===== config.mk =====
export PLATFORM = ihp-sg13g2
export DESIGN_NAME = countdown_timer_flat
export DESIGN_NICKNAME = d
export VERILOG_FILES = /design/src/rtl/countdown_timer_if.sv /design/src/rtl/countdown_timer.sv /design/src/flat_wrapper.sv
export SDC_FILE = /design/constraint.sdc
export NUM_CORES = 1
export LEC_CHECK = 0
export CAP_MARGIN = 20
export CORE_MARGIN = 20
export CORE_UTILIZATION = 55
export CTS_BUF_LIST = sg13g2_buf_8
export DETAILED_ROUTE_END_ITERATION = 16
export DONT_BUFFER_PORTS = 1
export PLACE_DENSITY = 0.82
export SETUP_SLACK_MARGIN = 0.4
export SLEW_MARGIN = 20
export SYNTH_ARGS = -nofsm -noshare
export SYNTH_HDL_FRONTEND = slang
export SYNTH_SLANG_ARGS = --single-unit

===== constraint.sdc =====
create_clock -name clk -period 3.8 [get_ports clk]
set_input_delay 1.14 -clock clk [delete_from_list [all_inputs] [get_ports clk]]
set_output_delay 1.14 -clock clk [all_outputs]
set_load 0.01 [all_outputs]

===== src/rtl/countdown_timer_if.sv =====
// Operator-side bundle of the countdown timer: raw controls in, count/status/HEX out.
// Pure wiring; no latency and no flow control.
interface countdown_timer_if;
    logic [15:0] load_value;
    logic        load;
    logic        start_n;
    logic        pause_n;
    logic [15:0] count;
    logic        running;
    logic        done;
    logic [6:0]  HEX0;
    logic [6:0]  HEX1;
    logic [6:0]  HEX2;
    logic [6:0]  HEX3;

    modport master (
        output load_value, load, start_n, pause_n,
        input  count, running, done, HEX0, HEX1, HEX2, HEX3
    );

    modport slave (
        input  load_value, load, start_n, pause_n,
        output count, running, done, HEX0, HEX1, HEX2, HEX3
    );
endinterface


===== src/rtl/countdown_timer.sv =====
// Loadable 16-bit countdown timer with synchronized operator controls and HEX display.
// Latency: control edges act 3 edges after the pin changes; HEX is combinational from count.
// Backpressure: none; events are single-cycle and lower-priority ones in the same cycle are dropped.
module hex_to_seg (
    input  logic [3:0] nib,
    output logic [6:0] seg
);
    // Active-low segments, bit order gfedcba.
    always_comb begin
        seg = 7'b1111111;
        case (nib)
            4'h0: seg = 7'b1000000;
            4'h1: seg = 7'b1111001;
            4'h2: seg = 7'b0100100;
            4'h3: seg = 7'b0110000;
            4'h4: seg = 7'b0011001;
            4'h5: seg = 7'b0010010;
            4'h6: seg = 7'b0000010;
            4'h7: seg = 7'b1111000;
            4'h8: seg = 7'b0000000;
            4'h9: seg = 7'b0010000;
            4'hA: seg = 7'b0001000;
            4'hB: seg = 7'b0000011;
            4'hC: seg = 7'b1000110;
            4'hD: seg = 7'b0100001;
            4'hE: seg = 7'b0000110;
            4'hF: seg = 7'b0001110;
            default: seg = 7'b1111111;
        endcase
    end
endmodule

module countdown_timer #(
    parameter int DIV = 50_000_000
) (
    input  logic               clk,
    input  logic               reset,
    countdown_timer_if.slave   bus
);
    localparam int PW = (DIV > 1) ? $clog2(DIV) : 1;
    localparam logic [PW-1:0] PRESC_LAST = PW'(DIV - 1);

    typedef enum logic [1:0] {
        IDLE  = 2'd0,
        RUN   = 2'd1,
        PAUSE = 2'd2,
        DONE  = 2'd3
    } state_t;

    logic load_s1, load_s2, load_prev;
    logic start_s1, start_s2, start_prev;
    logic pause_s1, pause_s2, pause_prev;
    logic load_ev, start_ev, pause_ev;
    logic start_eff, pause_eff;

    state_t        state_q, state_d;
    logic [15:0]   cnt_q, cnt_d;
    logic [PW-1:0] presc_q, presc_d;

    // Synchronizers reset to the inactive level so a button held through reset fires once afterwards.
    always_ff @(posedge clk) begin
        if (reset) begin
            load_s1    <= 1'b0;
            load_s2    <= 1'b0;
            load_prev  <= 1'b0;
            start_s1   <= 1'b1;
            start_s2   <= 1'b1;
            start_prev <= 1'b1;
            pause_s1   <= 1'b1;
            pause_s2   <= 1'b1;
            pause_prev <= 1'b1;
        end else begin
            load_s1    <= bus.load;
            load_s2    <= load_s1;
            load_prev  <= load_s2;
            start_s1   <= bus.start_n;
            start_s2   <= start_s1;
            start_prev <= start_s2;
            pause_s1   <= bus.pause_n;
            pause_s2   <= pause_s1;
            pause_prev <= pause_s2;
        end
    end

    assign load_ev   = load_s2 & ~load_prev;
    assign start_ev  = ~start_s2 & start_prev;
    assign pause_ev  = ~pause_s2 & pause_prev;
    assign pause_eff = pause_ev & ~load_ev;
    assign start_eff = start_ev & ~pause_ev & ~load_ev;

    always_ff @(posedge clk) begin
        if (reset) begin
            state_q <= IDLE;
            cnt_q   <= 16'd0;
            presc_q <= '0;
        end else begin
            state_q <= state_d;
            cnt_q   <= cnt_d;
            presc_q <= presc_d;
        end
    end

    always_comb begin
        state_d = state_q;
        cnt_d   = cnt_q;
        presc_d = presc_q;
        if (load_ev) begin
            cnt_d   = bus.load_value;
            presc_d = '0;
            state_d = IDLE;
        end else begin
            case (state_q)
                IDLE: begin
                    if (start_eff) begin
                        if (cnt_q != 16'd0) begin
                            state_d = RUN;
                            presc_d = '0;
                        end else begin
                            state_d = DONE;
                        end
                    end
                end
                RUN: begin
                    if (pause_eff) begin
                        state_d = PAUSE;
                    end else if (cnt_q == 16'd0) begin
                        state_d = DONE;
                    end else if (presc_q == PRESC_LAST) begin
                        presc_d = '0;
                        cnt_d   = cnt_q - 16'd1;
                        if (cnt_q == 16'd1)
                            state_d = DONE;
                    end else begin
                        presc_d = presc_q + 1'b1;
                    end
                end
                PAUSE: begin
                    if (start_eff)
                        state_d = RUN;
                end
                DONE: begin
                    cnt_d = 16'd0;
                end
                default: begin
                    state_d = IDLE;
                end
            endcase
        end
    end

    assign bus.count   = cnt_q;
    assign bus.running = (state_q == RUN);
    assign bus.done    = (state_q == DONE);

    hex_to_seg u_hex0 (.nib(cnt_q[3:0]),   .seg(bus.HEX0));
    hex_to_seg u_hex1 (.nib(cnt_q[7:4]),   .seg(bus.HEX1));
    hex_to_seg u_hex2 (.nib(cnt_q[11:8]),  .seg(bus.HEX2));
    hex_to_seg u_hex3 (.nib(cnt_q[15:12]), .seg(bus.HEX3));
endmodule

===== src/flat_wrapper.sv =====
// flat-port wrapper written by rule: the top's interface ports become plain ports
module countdown_timer_flat 
#(
    parameter int DIV = 50_000_000
)
  (clk, reset, bus_load_value, bus_load, bus_start_n, bus_pause_n, bus_count, bus_running, bus_done, bus_HEX0, bus_HEX1, bus_HEX2, bus_HEX3);
  countdown_timer_if bus_i ();
  input  logic clk;
  input  logic reset;
  input wire logic [$bits(bus_i.load_value)-1:0] bus_load_value;
  input wire logic [$bits(bus_i.load)-1:0] bus_load;
  input wire logic [$bits(bus_i.start_n)-1:0] bus_start_n;
  input wire logic [$bits(bus_i.pause_n)-1:0] bus_pause_n;
  output wire logic [$bits(bus_i.count)-1:0] bus_count;
  output wire logic [$bits(bus_i.running)-1:0] bus_running;
  output wire logic [$bits(bus_i.done)-1:0] bus_done;
  output wire logic [$bits(bus_i.HEX0)-1:0] bus_HEX0;
  output wire logic [$bits(bus_i.HEX1)-1:0] bus_HEX1;
  output wire logic [$bits(bus_i.HEX2)-1:0] bus_HEX2;
  output wire logic [$bits(bus_i.HEX3)-1:0] bus_HEX3;
  assign bus_i.load_value = bus_load_value;
  assign bus_i.load = bus_load;
  assign bus_i.start_n = bus_start_n;
  assign bus_i.pause_n = bus_pause_n;
  assign bus_count = bus_i.count;
  assign bus_running = bus_i.running;
  assign bus_done = bus_i.done;
  assign bus_HEX0 = bus_i.HEX0;
  assign bus_HEX1 = bus_i.HEX1;
  assign bus_HEX2 = bus_i.HEX2;
  assign bus_HEX3 = bus_i.HEX3;
  countdown_timer #(.DIV(DIV)) u_core (.clk(clk), .reset(reset), .bus(bus_i));
endmodule

==> results.yml, run 1 <==
drt:
  wire_per_inst_um: 25.0
  dr.pass1.iters: 4
  routed_wl_mm: 16.3
  drtIter0Drc: 310
  drc_errors: 0
  viasPerCell: 6.40
  drtAntennaViolNets: 0
  vias: 4164
sta:
  fin_crit_sh_pct: 64.4
  finalHoldViolCount: 0
  drv_fanout: 1
  maxSlewViolCount: 0
  worst_pin_slew_ns: 0.604
  clock_skew_ns: 0.00358
  rsz0062_at_grt: "false"
  relSlewSlack_pct: 75.9
  setup_violations: 0
  fin_setup_tns_ns: 0
  fin_crit_ns: 2.45
  fin_hold_ws_ns: 0.265
  fmax_mhz: 409
critical_path:
  path_common_cell: "buf_1"
  critical-path-slowest-cell: "a221oi_1"
  start_kind: "flip-flop"
  critPathMaxFanout: 7
  cp.required_ns: 3.91
  worst-path-buf-inv: 2
  critical_path.max_stage_delay_ns: 0.38
  crit_chain: "nor4_2 > nand4_1 > nand2b_1 > o21ai_1 > a221oi_1 > buf_1 > buf_1 > and2_1 > or3_1 > a21oi_1"
  worstPathArrival_ns: 2.55
  cp_top_family: "simple AND/OR/NAND/NOR gates"
  criticalPathCategory: "flip-flop to flip-flop"
  endpoint_kind: "flip-flop"
synth:
  synth.largest_area_cell: "dfrbpq_1"
  synthDominantCellAreaShare_pct: 45.2
  synth.most_common_cell: "dfrbpq_1"
  synth_seq_cells: 81
  synth.area.top_cells: "dfrbpq_1 (45%), nor2_1 (5.3%), o21ai_1 (3.8%)"
  avgSynthCellArea_um2: 15.7
  syn-cell-area_um2: 8790
  ys_top_cells_by_count: "dfrbpq_1 (81), nor2_1 (64), nand2_1 (40), o21ai_1 (37), a21oi_1 (29)"
  ys_types: 40
  synth_flop_cell: "dfrbpq_1"
  seq_area_frac_synth_pct: 45.2
  synth_cells: 560
  ys_warn_count: 1
global_route:
  grt_antenna_before_repair: 0
  overflow: 0
  grt_max_degree: 40
  grt_first_pass_wirelength_mm: 25.6
  grt_pass1_vias: 3892
  grt_usage_pct: 7.97
layout:
  instances_no_fill: 651
  fillers: 771
  final_area_um2: 9510
  drive_gt1_share_pct: 5.07
  area_growth_pct: 8.15
  antenna_cells: 0
  nets: 659
placement:
  routabilityCongestion: 0.519
  place_hpwl_mm: 12.7
  place_area_um2: 9020
  port-buffer-count: 0
  dp.cells: 619
floorplanning:
  fp.dieH_um: 166
  num_io_pins: 67
  core_region_area_um2: 15300
  initial_core_util_pct: 57.6
  rows: 32
  dieWidth_um: 166
  tap_cells: 0
  dieArea_um2: 27700
cts:
  cts.path.max_buffers: 2
  cts_setup_buffers: 0
  cts_buffers: 17
  clk_latency_ns: 0.23
  cts.clk_slew.worst_paths_ns: 0.03
  cts_max_level: 4
  hold_buffers: 0
  cts_tree: "done"
  cts_resized: 0
  cts-root-buf: "buf_8"
  cts_sinks: 81
min_path:
  hold_path.class: "flip-flop to flip-flop"
flow_run:
  cap_violations: 0
power_and_ir_drop:
  p_per_area_nw_per_um2: 207
  power.leakage_nw: 408
  irDropWorstVdd_mv: 2.30
status:
  violations: "max-fanout violations"
  outcome: "complete, but fails checks"
state kept, by name (all words and copies together), names as in the netlist:
signal             flops
u_core.bus.count      16
u_core.load_prev       1
u_core.load_s1         1
u_core.load_s2         1
u_core.pause_prev      1
u_core.pause_s1        1
u_core.pause_s2        1
u_core.presc_q        26
u_core.start_prev      1
u_core.start_s1        1
u_core.start_s2        1
u_core.state_q         2
u_core.u_hex0.seg      7
u_core.u_hex1.seg      7
u_core.u_hex2.seg      7
u_core.u_hex3.seg      7
path summary, 6_finish.rpt:
path                            start                   end  slack [ns]  depth (start not counted)
setup / recovery  u_core.bus.count[0]  u_core.u_hex1.seg[1]        1.35                         10
hold / removal         u_core.load_s1        u_core.load_s2        0.27                          1
setup reg to reg  u_core.bus.count[0]  u_core.u_hex1.seg[1]        1.35                         10
hold reg to reg        u_core.load_s1        u_core.load_s2        0.27                          1
worst register-to-register path, stage by stage (launching register included):
cell and delay [ns]:
dfrbpq_1 0.27, nor4_2 0.30, nand4_1 0.33, nand2b_1 0.17, o21ai_1 0.24, a221oi_1 0.38
buf_1 0.22, buf_1 0.15, and2_1 0.12, or3_1 0.08, a21oi_1 0.06
through the flow:
| stage | power [mW] | setup WS, ns | util (%) |
|---|---|---|---|
| after floorplan | 1.38 | 1.65 | - |
| after global placement | 1.39 | 1.31 | 59.1 |
| after detailed placement | 1.40 | 1.24 | 59.1 |
| after CTS | 1.97 | 1.40 | 62.3 |
| after global routing | 2.03 | 1.19 | 62.3 |
| final | 1.96 | 1.35 | 62.3 |
report_power, final:
part	internal (mW)	switching, mW
registers	1.19	0.0259
clock network	0.337	0.234
logic	0.0634	0.112
logic make-up (layout without fill, tap and decap cells):
group	Yosys count	count (layout)	synth area share (%)
other cells	1	81	0.0826
compound gates	101	101	11.9
xor+xnor	24	24	3.96
flops	81	81	45.2
mux	8	8	1.90
buf+inv	69	80	7.70
simple gates	276	276	29.3
layer usage:
metal	GRT usage (%)	vias up	wire (µm)
Metal4	0.0809	2	886
Metal3	11.9	196	6790
Metal5	0	-	17
Metal1	-	2094	-
Metal2	20.9	1872	8570
placed cells by master (no fill, tap or decap), types with 9 or more instances in the layout:
cell type  instances
a21o_1             9
a21oi_1           29
a221oi_1          13
a22oi_1           12
and2_1            20
buf_1             30
buf_8             17
dfrbpq_1          81
inv_1             29
nand2_1           40
nand2b_1          14
nand3_1           28
nand4_1           16
nor2_1            64
nor2b_1           10
nor3_1            15
nor4_1            14
o21ai_1           37
or2_1             11
tiehi             81
xor2_1            17
area by class of cell:
class                      count  area [µm²]  share of cell area [%]
clock buffer                  17         401                    4.22
inverter                      18         112                    1.18
clock inverter                15        81.6                   0.859
multi-input combinational    409        4140                    43.5
tie                           81         588                    6.18
timing repair buffer          30         218                    2.29
sequential                    81        3970                    41.7
Power figures use the tool's default switching activity.
==> run 2: changes to the inputs <==
--- a/config.mk
+++ b/config.mk
@@ -5,6 +5,7 @@
 export SDC_FILE = /design/constraint.sdc
 export NUM_CORES = 1
 export LEC_CHECK = 0
+export ABC_AREA = 1
 export CAP_MARGIN = 20
 export CORE_MARGIN = 20
 export CORE_UTILIZATION = 55
==> constraint.sdc (replaced) <==
create_clock -name clk -period 2.3 [get_ports clk]
set_input_delay 0.69 -clock clk [delete_from_list [all_inputs] [get_ports clk]]
set_output_delay 0.69 -clock clk [all_outputs]
set_load 0.01 [all_outputs]
==> run 2 against run 1 <==
- the run still ends with max-fanout violations unresolved
- die area shrank 0.97%
- worst hold slack lost 0.0084 ns
- sequential share of layout area down 2.2 points
- first-iteration DRC count rose by 23%
- cell count increased by 20%
- global-route usage shrank 0.092 points
- utilization increased by 4.5 points
- via count is 7.9% higher
- critical endpoint is now u_core.u_hex3.seg[1]
- largest power group unchanged
==> results.yml, run 2 <==
drt:
  wire_per_inst_um: 21.7
  viasPerCell: 5.73
  vias: 4493
  routed_wl_mm: 17.0
  drc_errors: 0
  drtAntennaViolNets: 0
  dr.pass1.iters: 4
  drtIter0Drc: 381
synth:
  synth_seq_cells: 81
  synthMuxAreaShare_pct: 0
  synth-compound-area-share_pct: 8.23
  synthDominantCellAreaShare_pct: 45.7
  synth.most_common_cell: "nand2_1"
  seq_area_frac_synth_pct: 45.7
  synth_simple_gate_area_share_pct: 36.8
  syn-cell-area_um2: 8680
  synth_comb_area_leader: "simple AND/OR/NAND/NOR gates"
  synth_cells: 629
  yosys.area_share.xor_xnor_pct: 1.00
  synth.area.top_cells: "dfrbpq_1 (46%), nand2_1 (12%), nor2_1 (6.1%)"
  synth.largest_area_cell: "dfrbpq_1"
  avgSynthCellArea_um2: 13.8
  ys_top_cells_by_count: "nand2_1 (147), dfrbpq_1 (81), nor2_1 (73), inv_1 (61), nand3_1 (41)"
  ys_warn_count: 1
  ys_types: 32
  synth_flop_cell: "dfrbpq_1"
floorplanning:
  core_region_area_um2: 15200
  initial_core_util_pct: 57.3
  num_io_pins: 67
  tap_cells: 0
  fp.dieH_um: 166
  dieArea_um2: 27400
  dieWidth_um: 166
  rows: 32
power_and_ir_drop:
  p_per_area_nw_per_um2: 336
  irDropWorstVdd_mv: 4.45
  power.leakage_nw: 364
sta:
  finalHoldViolCount: 0
  worst_pin_slew_ns: 0.308
  maxSlewViolCount: 0
  fin_ws_ns: 0.454
  fmax_mhz: 542
  relSlewSlack_pct: 87.7
  fin_crit_sh_pct: 80.3
  drv_fanout: 1
  rsz0062_at_grt: "false"
  fin_crit_ns: 1.85
  clock_skew_ns: 0.00429
  setup_violations: 0
  fin_setup_tns_ns: 0
critical_path:
  start_kind: "flip-flop"
  criticalPathCategory: "flip-flop to flip-flop"
  critPathMaxFanout: 7
  endpoint_kind: "flip-flop"
  cp.required_ns: 2.41
  worstPathArrival_ns: 1.96
global_route:
  overflow: 0
  grt_usage_pct: 7.87
  grt_pass1_vias: 3996
  grt_max_degree: 17
  grt_first_pass_wirelength_mm: 25.2
  grt_antenna_before_repair: 0
cts:
  cts_max_level: 4
  cts.clk_slew.worst_paths_ns: 0.03
  cts.path.max_buffers: 2
  cts_sinks: 81
  cts-root-buf: "buf_8"
  cts_tree: "done"
  clk_latency_ns: 0.23
  hold_buffers: 0
  cts_buffers: 17
layout:
  area_growth_pct: 16.6
  largest_reg_flops: 26
  utilization_pct: 66.8
  layout_commonest_cell: "nand2_1"
  regMostFlops: "u_core.presc_q"
  most-common-layout-cells: "nand2_1 (139), tiehi (81), inv_1 (74), nor2_1 (66), dfrbpq_1 (64)"
  seq_area_um2: 4000
  multiInputGateArea_um2: 4070
  fillers: 774
  nets: 792
  antenna_cells: 0
  drive_gt1_share_pct: 16.1
status:
  outcome: "complete, but fails checks"
  violations: "max-fanout violations"
flow_run:
  cap_violations: 0
placement:
  port-buffer-count: 0
  place_ws_ns: 0.331
  routabilityCongestion: 0.548
  place_hpwl_mm: 12.7
min_path:
  hold_path.class: "flip-flop to flip-flop"
-- run 2: changes by cell type after synthesis, moves of 15 or more --
cell,delta
nand2_2,+27
inv_1,+47
xor2_1,-17
nand2_1,+107
o21ai_1,-17
and2_1,-18
buf_1,-16
nor2_2,+15
-- run 2: report_power, final --
part | internal, mW | switching (mW)
clock network | 0.557 | 0.383
registers | 2.01 | 0.0556
logic | 0.143 | 0.256
total | 2.71 | 0.695
-- run 2: layer usage --
metal	global-route usage (%)	share of wire [%]	routed length [µm]	up-vias
Metal5	0	0.18	31	-
Metal4	0.0489	5.9	1010	4
Metal3	11.2	38	6540	210
Metal2	21.5	55	9410	1983
Metal1	-	-	-	2296
-- run 2: final timing paths --
path | start | endpoint | slack [ns] | cells after the start
setup / recovery | u_core.presc_q[1] | u_core.u_hex3.seg[1] | 0.45 | 19
hold / removal | u_core.load_s1 | u_core.load_s2 | 0.26 | 1
setup reg to reg | u_core.presc_q[1] | u_core.u_hex3.seg[1] | 0.45 | 19
hold reg to reg | u_core.load_s1 | u_core.load_s2 | 0.26 | 1
-- run 2: timing repair --
item                       in CTS  in global routing
setup endpoints to repair      12                 33
hold endpoints to repair        0                  0
setup buffers                   3                 35
gates resized for setup         2                 47
pin swaps                       2                 15
-- run 2: per-stage QoR --
step	hold slack [ns]	area, µm²	cells	total power, mW
floorplan	0.246	9260	709	2.35
global placement	0.245	9150	714	2.41
detailed placement	0.247	9150	714	2.42
CTS	0.255	9660	749	3.37
global route	0.264	10100	784	3.54
finish	0.257	10100	784	3.40
-- run 2: critical path, cell delays in order (launching register included) --
cell	delay, ns
dfrbpq_2	0.19
nand2_2	0.07
inv_1	0.04
nand2_1	0.06
nor2_2	0.10
nand2_2	0.07
nor2_2	0.11
nand3_1	0.16
nand2_2	0.09
nand2_2	0.11
buf_8	0.11
buf_16	0.07
inv_8	0.03
nor2_1	0.04
nor2_1	0.13
nand2_1	0.12
nand2_2	0.07
nand2_1	0.08
nor2_1	0.07
nor2_1	0.04
-- run 2: area by class of cell --
cell class,instances,share of cell area (%)
Clock inverter,15,0.807
Clock buffer,17,3.96
Sequential cell,81,39.5
Inverter,69,4.11
Multi-Input combinational cell,458,40.2
Timing Repair Buffer,63,5.56
Tie cell,81,5.81
-- run 2: logic make-up after synthesis --
logic type,count (synthesis)
compound gates,71
xor+xnor,6
buf+inv,89
flops,81
other cells,1
simple gates,381
==> run 3: changes to the inputs <==
--- a/config.mk
+++ b/config.mk
@@ -12,7 +12,7 @@
 export CTS_BUF_LIST = sg13g2_buf_8
 export DETAILED_ROUTE_END_ITERATION = 16
 export DONT_BUFFER_PORTS = 1
-export PLACE_DENSITY = 0.82
+export PLACE_DENSITY = 0.85
 export SETUP_SLACK_MARGIN = 0.4
 export SLEW_MARGIN = 20
 export SYNTH_ARGS = -nofsm -noshare
==> constraint.sdc (replaced) <==
create_clock -name clk -period 1.59 [get_ports clk]
set_input_delay 0.477 -clock clk [delete_from_list [all_inputs] [get_ports clk]]
set_output_delay 0.477 -clock clk [all_outputs]
set_load 0.01 [all_outputs]
==> run 3 against run 2 <==
- the run ends with max-fanout violations, negative setup slack unresolved
- die area did not move
- utilization increased by 14 points
- via count is 25% higher
- design area increased by 21%
- clock skew rose by 0.0016 ns
- worst hold slack better by 0.0075 ns
- fmax shrank 0.74%
- flip-flop and latch count unchanged
- largest power group unchanged
==> results.yml, run 3 (same netlist as run 2, synthesis figures left out) <==
status:
  outcome: "complete, but fails checks"
  violations: "max-fanout violations, negative setup slack"
critical_path:
  critPathMaxFanout: 2
  worstPathArrival_ns: 1.93
  path_common_cell: "buf_1"
  crit_chain: "buf_2 > nand2_2 > inv_2 > nand4_1 > nor2_2 > buf_1 > buf_1 > buf_1 > buf_1 > buf_2 > buf_8 > buf_8 > buf_8 > nand3_1 > nand2b_1 > a221oi_1"
  critical_path.max_stage_delay_ns: 0.19
  criticalPathCategory: "flip-flop to flip-flop"
  cp_top_family: "buffers and inverters"
  cp.required_ns: 1.66
  start_kind: "flip-flop"
  endpoint_kind: "flip-flop"
  worst-path-buf-inv: 10
  critical-path-slowest-cell: "dfrbpq_2"
layout:
  utilization_pct: 80.8
  nets: 943
  final_area_um2: 12200
  fillers: 548
  drive_gt1_share_pct: 32.1
  multiInputGateArea_um2: 4540
  antenna_cells: 0
  largest_reg_flops: 26
  layout_commonest_cell: "buf_1"
  seq_area_um2: 4000
  area_growth_pct: 41.2
  most-common-layout-cells: "buf_1 (153), nand2_1 (106), tiehi (81), nand2_2 (71), dfrbpq_1 (64)"
  regMostFlops: "u_core.presc_q"
power_and_ir_drop:
  power.leakage_nw: 287
  p_per_area_nw_per_um2: 424
  power_mw: 5.19
  irDropWorstVdd_mv: 12.5
cts:
  cts_max_level: 4
  cts-root-buf: "buf_8"
  cts.clk_slew.worst_paths_ns: 0.03
  cts_sinks: 81
  cts.path.max_buffers: 2
  clk_latency_ns: 0.23
  cts_buffers: 17
  cts_tree: "done"
sta:
  drv_fanout: 1
  fmax_mhz: 538
  fin_hold_ws_ns: 0.264
  finalHoldViolCount: 0
  clock_skew_ns: 0.00591
  maxSlewViolCount: 0
  relSlewSlack_pct: 89.6
  rsz0062_at_grt: "true"
  setup_violations: 40
  fin_ws_ns: -0.270
  worst_pin_slew_ns: 0.260
  fin_crit_ns: 1.86
  fin_crit_sh_pct: 117
global_route:
  grt_antenna_before_repair: 0
  grt_max_degree: 17
  grt_pass1_vias: 4958
  grt_usage_pct: 10.3
  grt_first_pass_wirelength_mm: 32.8
  overflow: 0
floorplanning:
  dieArea_um2: 27400
  num_io_pins: 67
  rows: 32
  tap_cells: 0
  dieWidth_um: 166
  fp.dieH_um: 166
  core_region_area_um2: 15200
  initial_core_util_pct: 57.3
drt:
  viasPerCell: 6.02
  dr.pass1.iters: 5
  vias: 5628
  wire_per_inst_um: 25.8
  drtAntennaViolNets: 0
  drtIter0Drc: 564
  routed_wl_mm: 24.1
  drc_errors: 0
min_path:
  hold_path.class: "flip-flop to flip-flop"
placement:
  place_hpwl_mm: 14.1
  place_area_um2: 9830
  port-buffer-count: 0
  place_ws_ns: -0.0732
  routabilityCongestion: 0.528
flow_run:
  cap_violations: 0
[run 3: cell types whose count changed in the layout (fill, tap and decap cells not counted), sizes merged]
| cell | previous run | this run |
|---|---|---|
| buf | 80 | 231 |
[run 3: what timing repair did]
item,in CTS,in global routing
pin swaps,42,56
resized for setup,75,114
setup endpoints to repair,73,74
setup buffers,91,43
hold buffers,0,0
[run 3: worst paths after layout]
path	startpoint	end	slack (ns)	depth (start not counted)
worst min register to register	u_core.load_s1	u_core.load_s2	0.26	1
worst max register to register	u_core.presc_q[7]	u_core.presc_q[18]	-0.27	16
worst max-delay path	u_core.presc_q[7]	u_core.presc_q[18]	-0.27	16
worst min-delay path	u_core.load_s1	u_core.load_s2	0.26	1
[run 3: through the flow]
stage               TNS (ns)  std cells
floorplan                  0        709
global placement           0        769
detailed placement    -0.149        769
CTS                        0        892
global route           -7.49        935
finish                 -3.02        935
[run 3: final cells by class]
type | instances | area share (%)
clock buffers | 17 | 3.27
multi-input cells | 458 | 37.1
inverters | 69 | 4.07
tie cells | 81 | 4.80
flip-flops and latches | 81 | 32.6
repair buffers | 214 | 17.5
clock inverters | 15 | 0.667
[run 3: power by group]
group | switching [mW] | internal (mW) | total (mW)
Clock | 0.600 | 0.807 | 1.41
Combinational | 0.493 | 0.333 | 0.826
Sequential | 0.0588 | 2.90 | 2.96
[run 3: routing by layer]
| layer | wire length, µm | global-route usage (%) | vias up |
|---|---|---|---|
| Metal5 | 34 | 0 | - |
| Metal4 | 3120 | 0.684 | 10 |
| Metal3 | 8470 | 13.9 | 484 |
| Metal2 | 12500 | 28.4 | 2529 |
| Metal1 | - | - | 2605 |
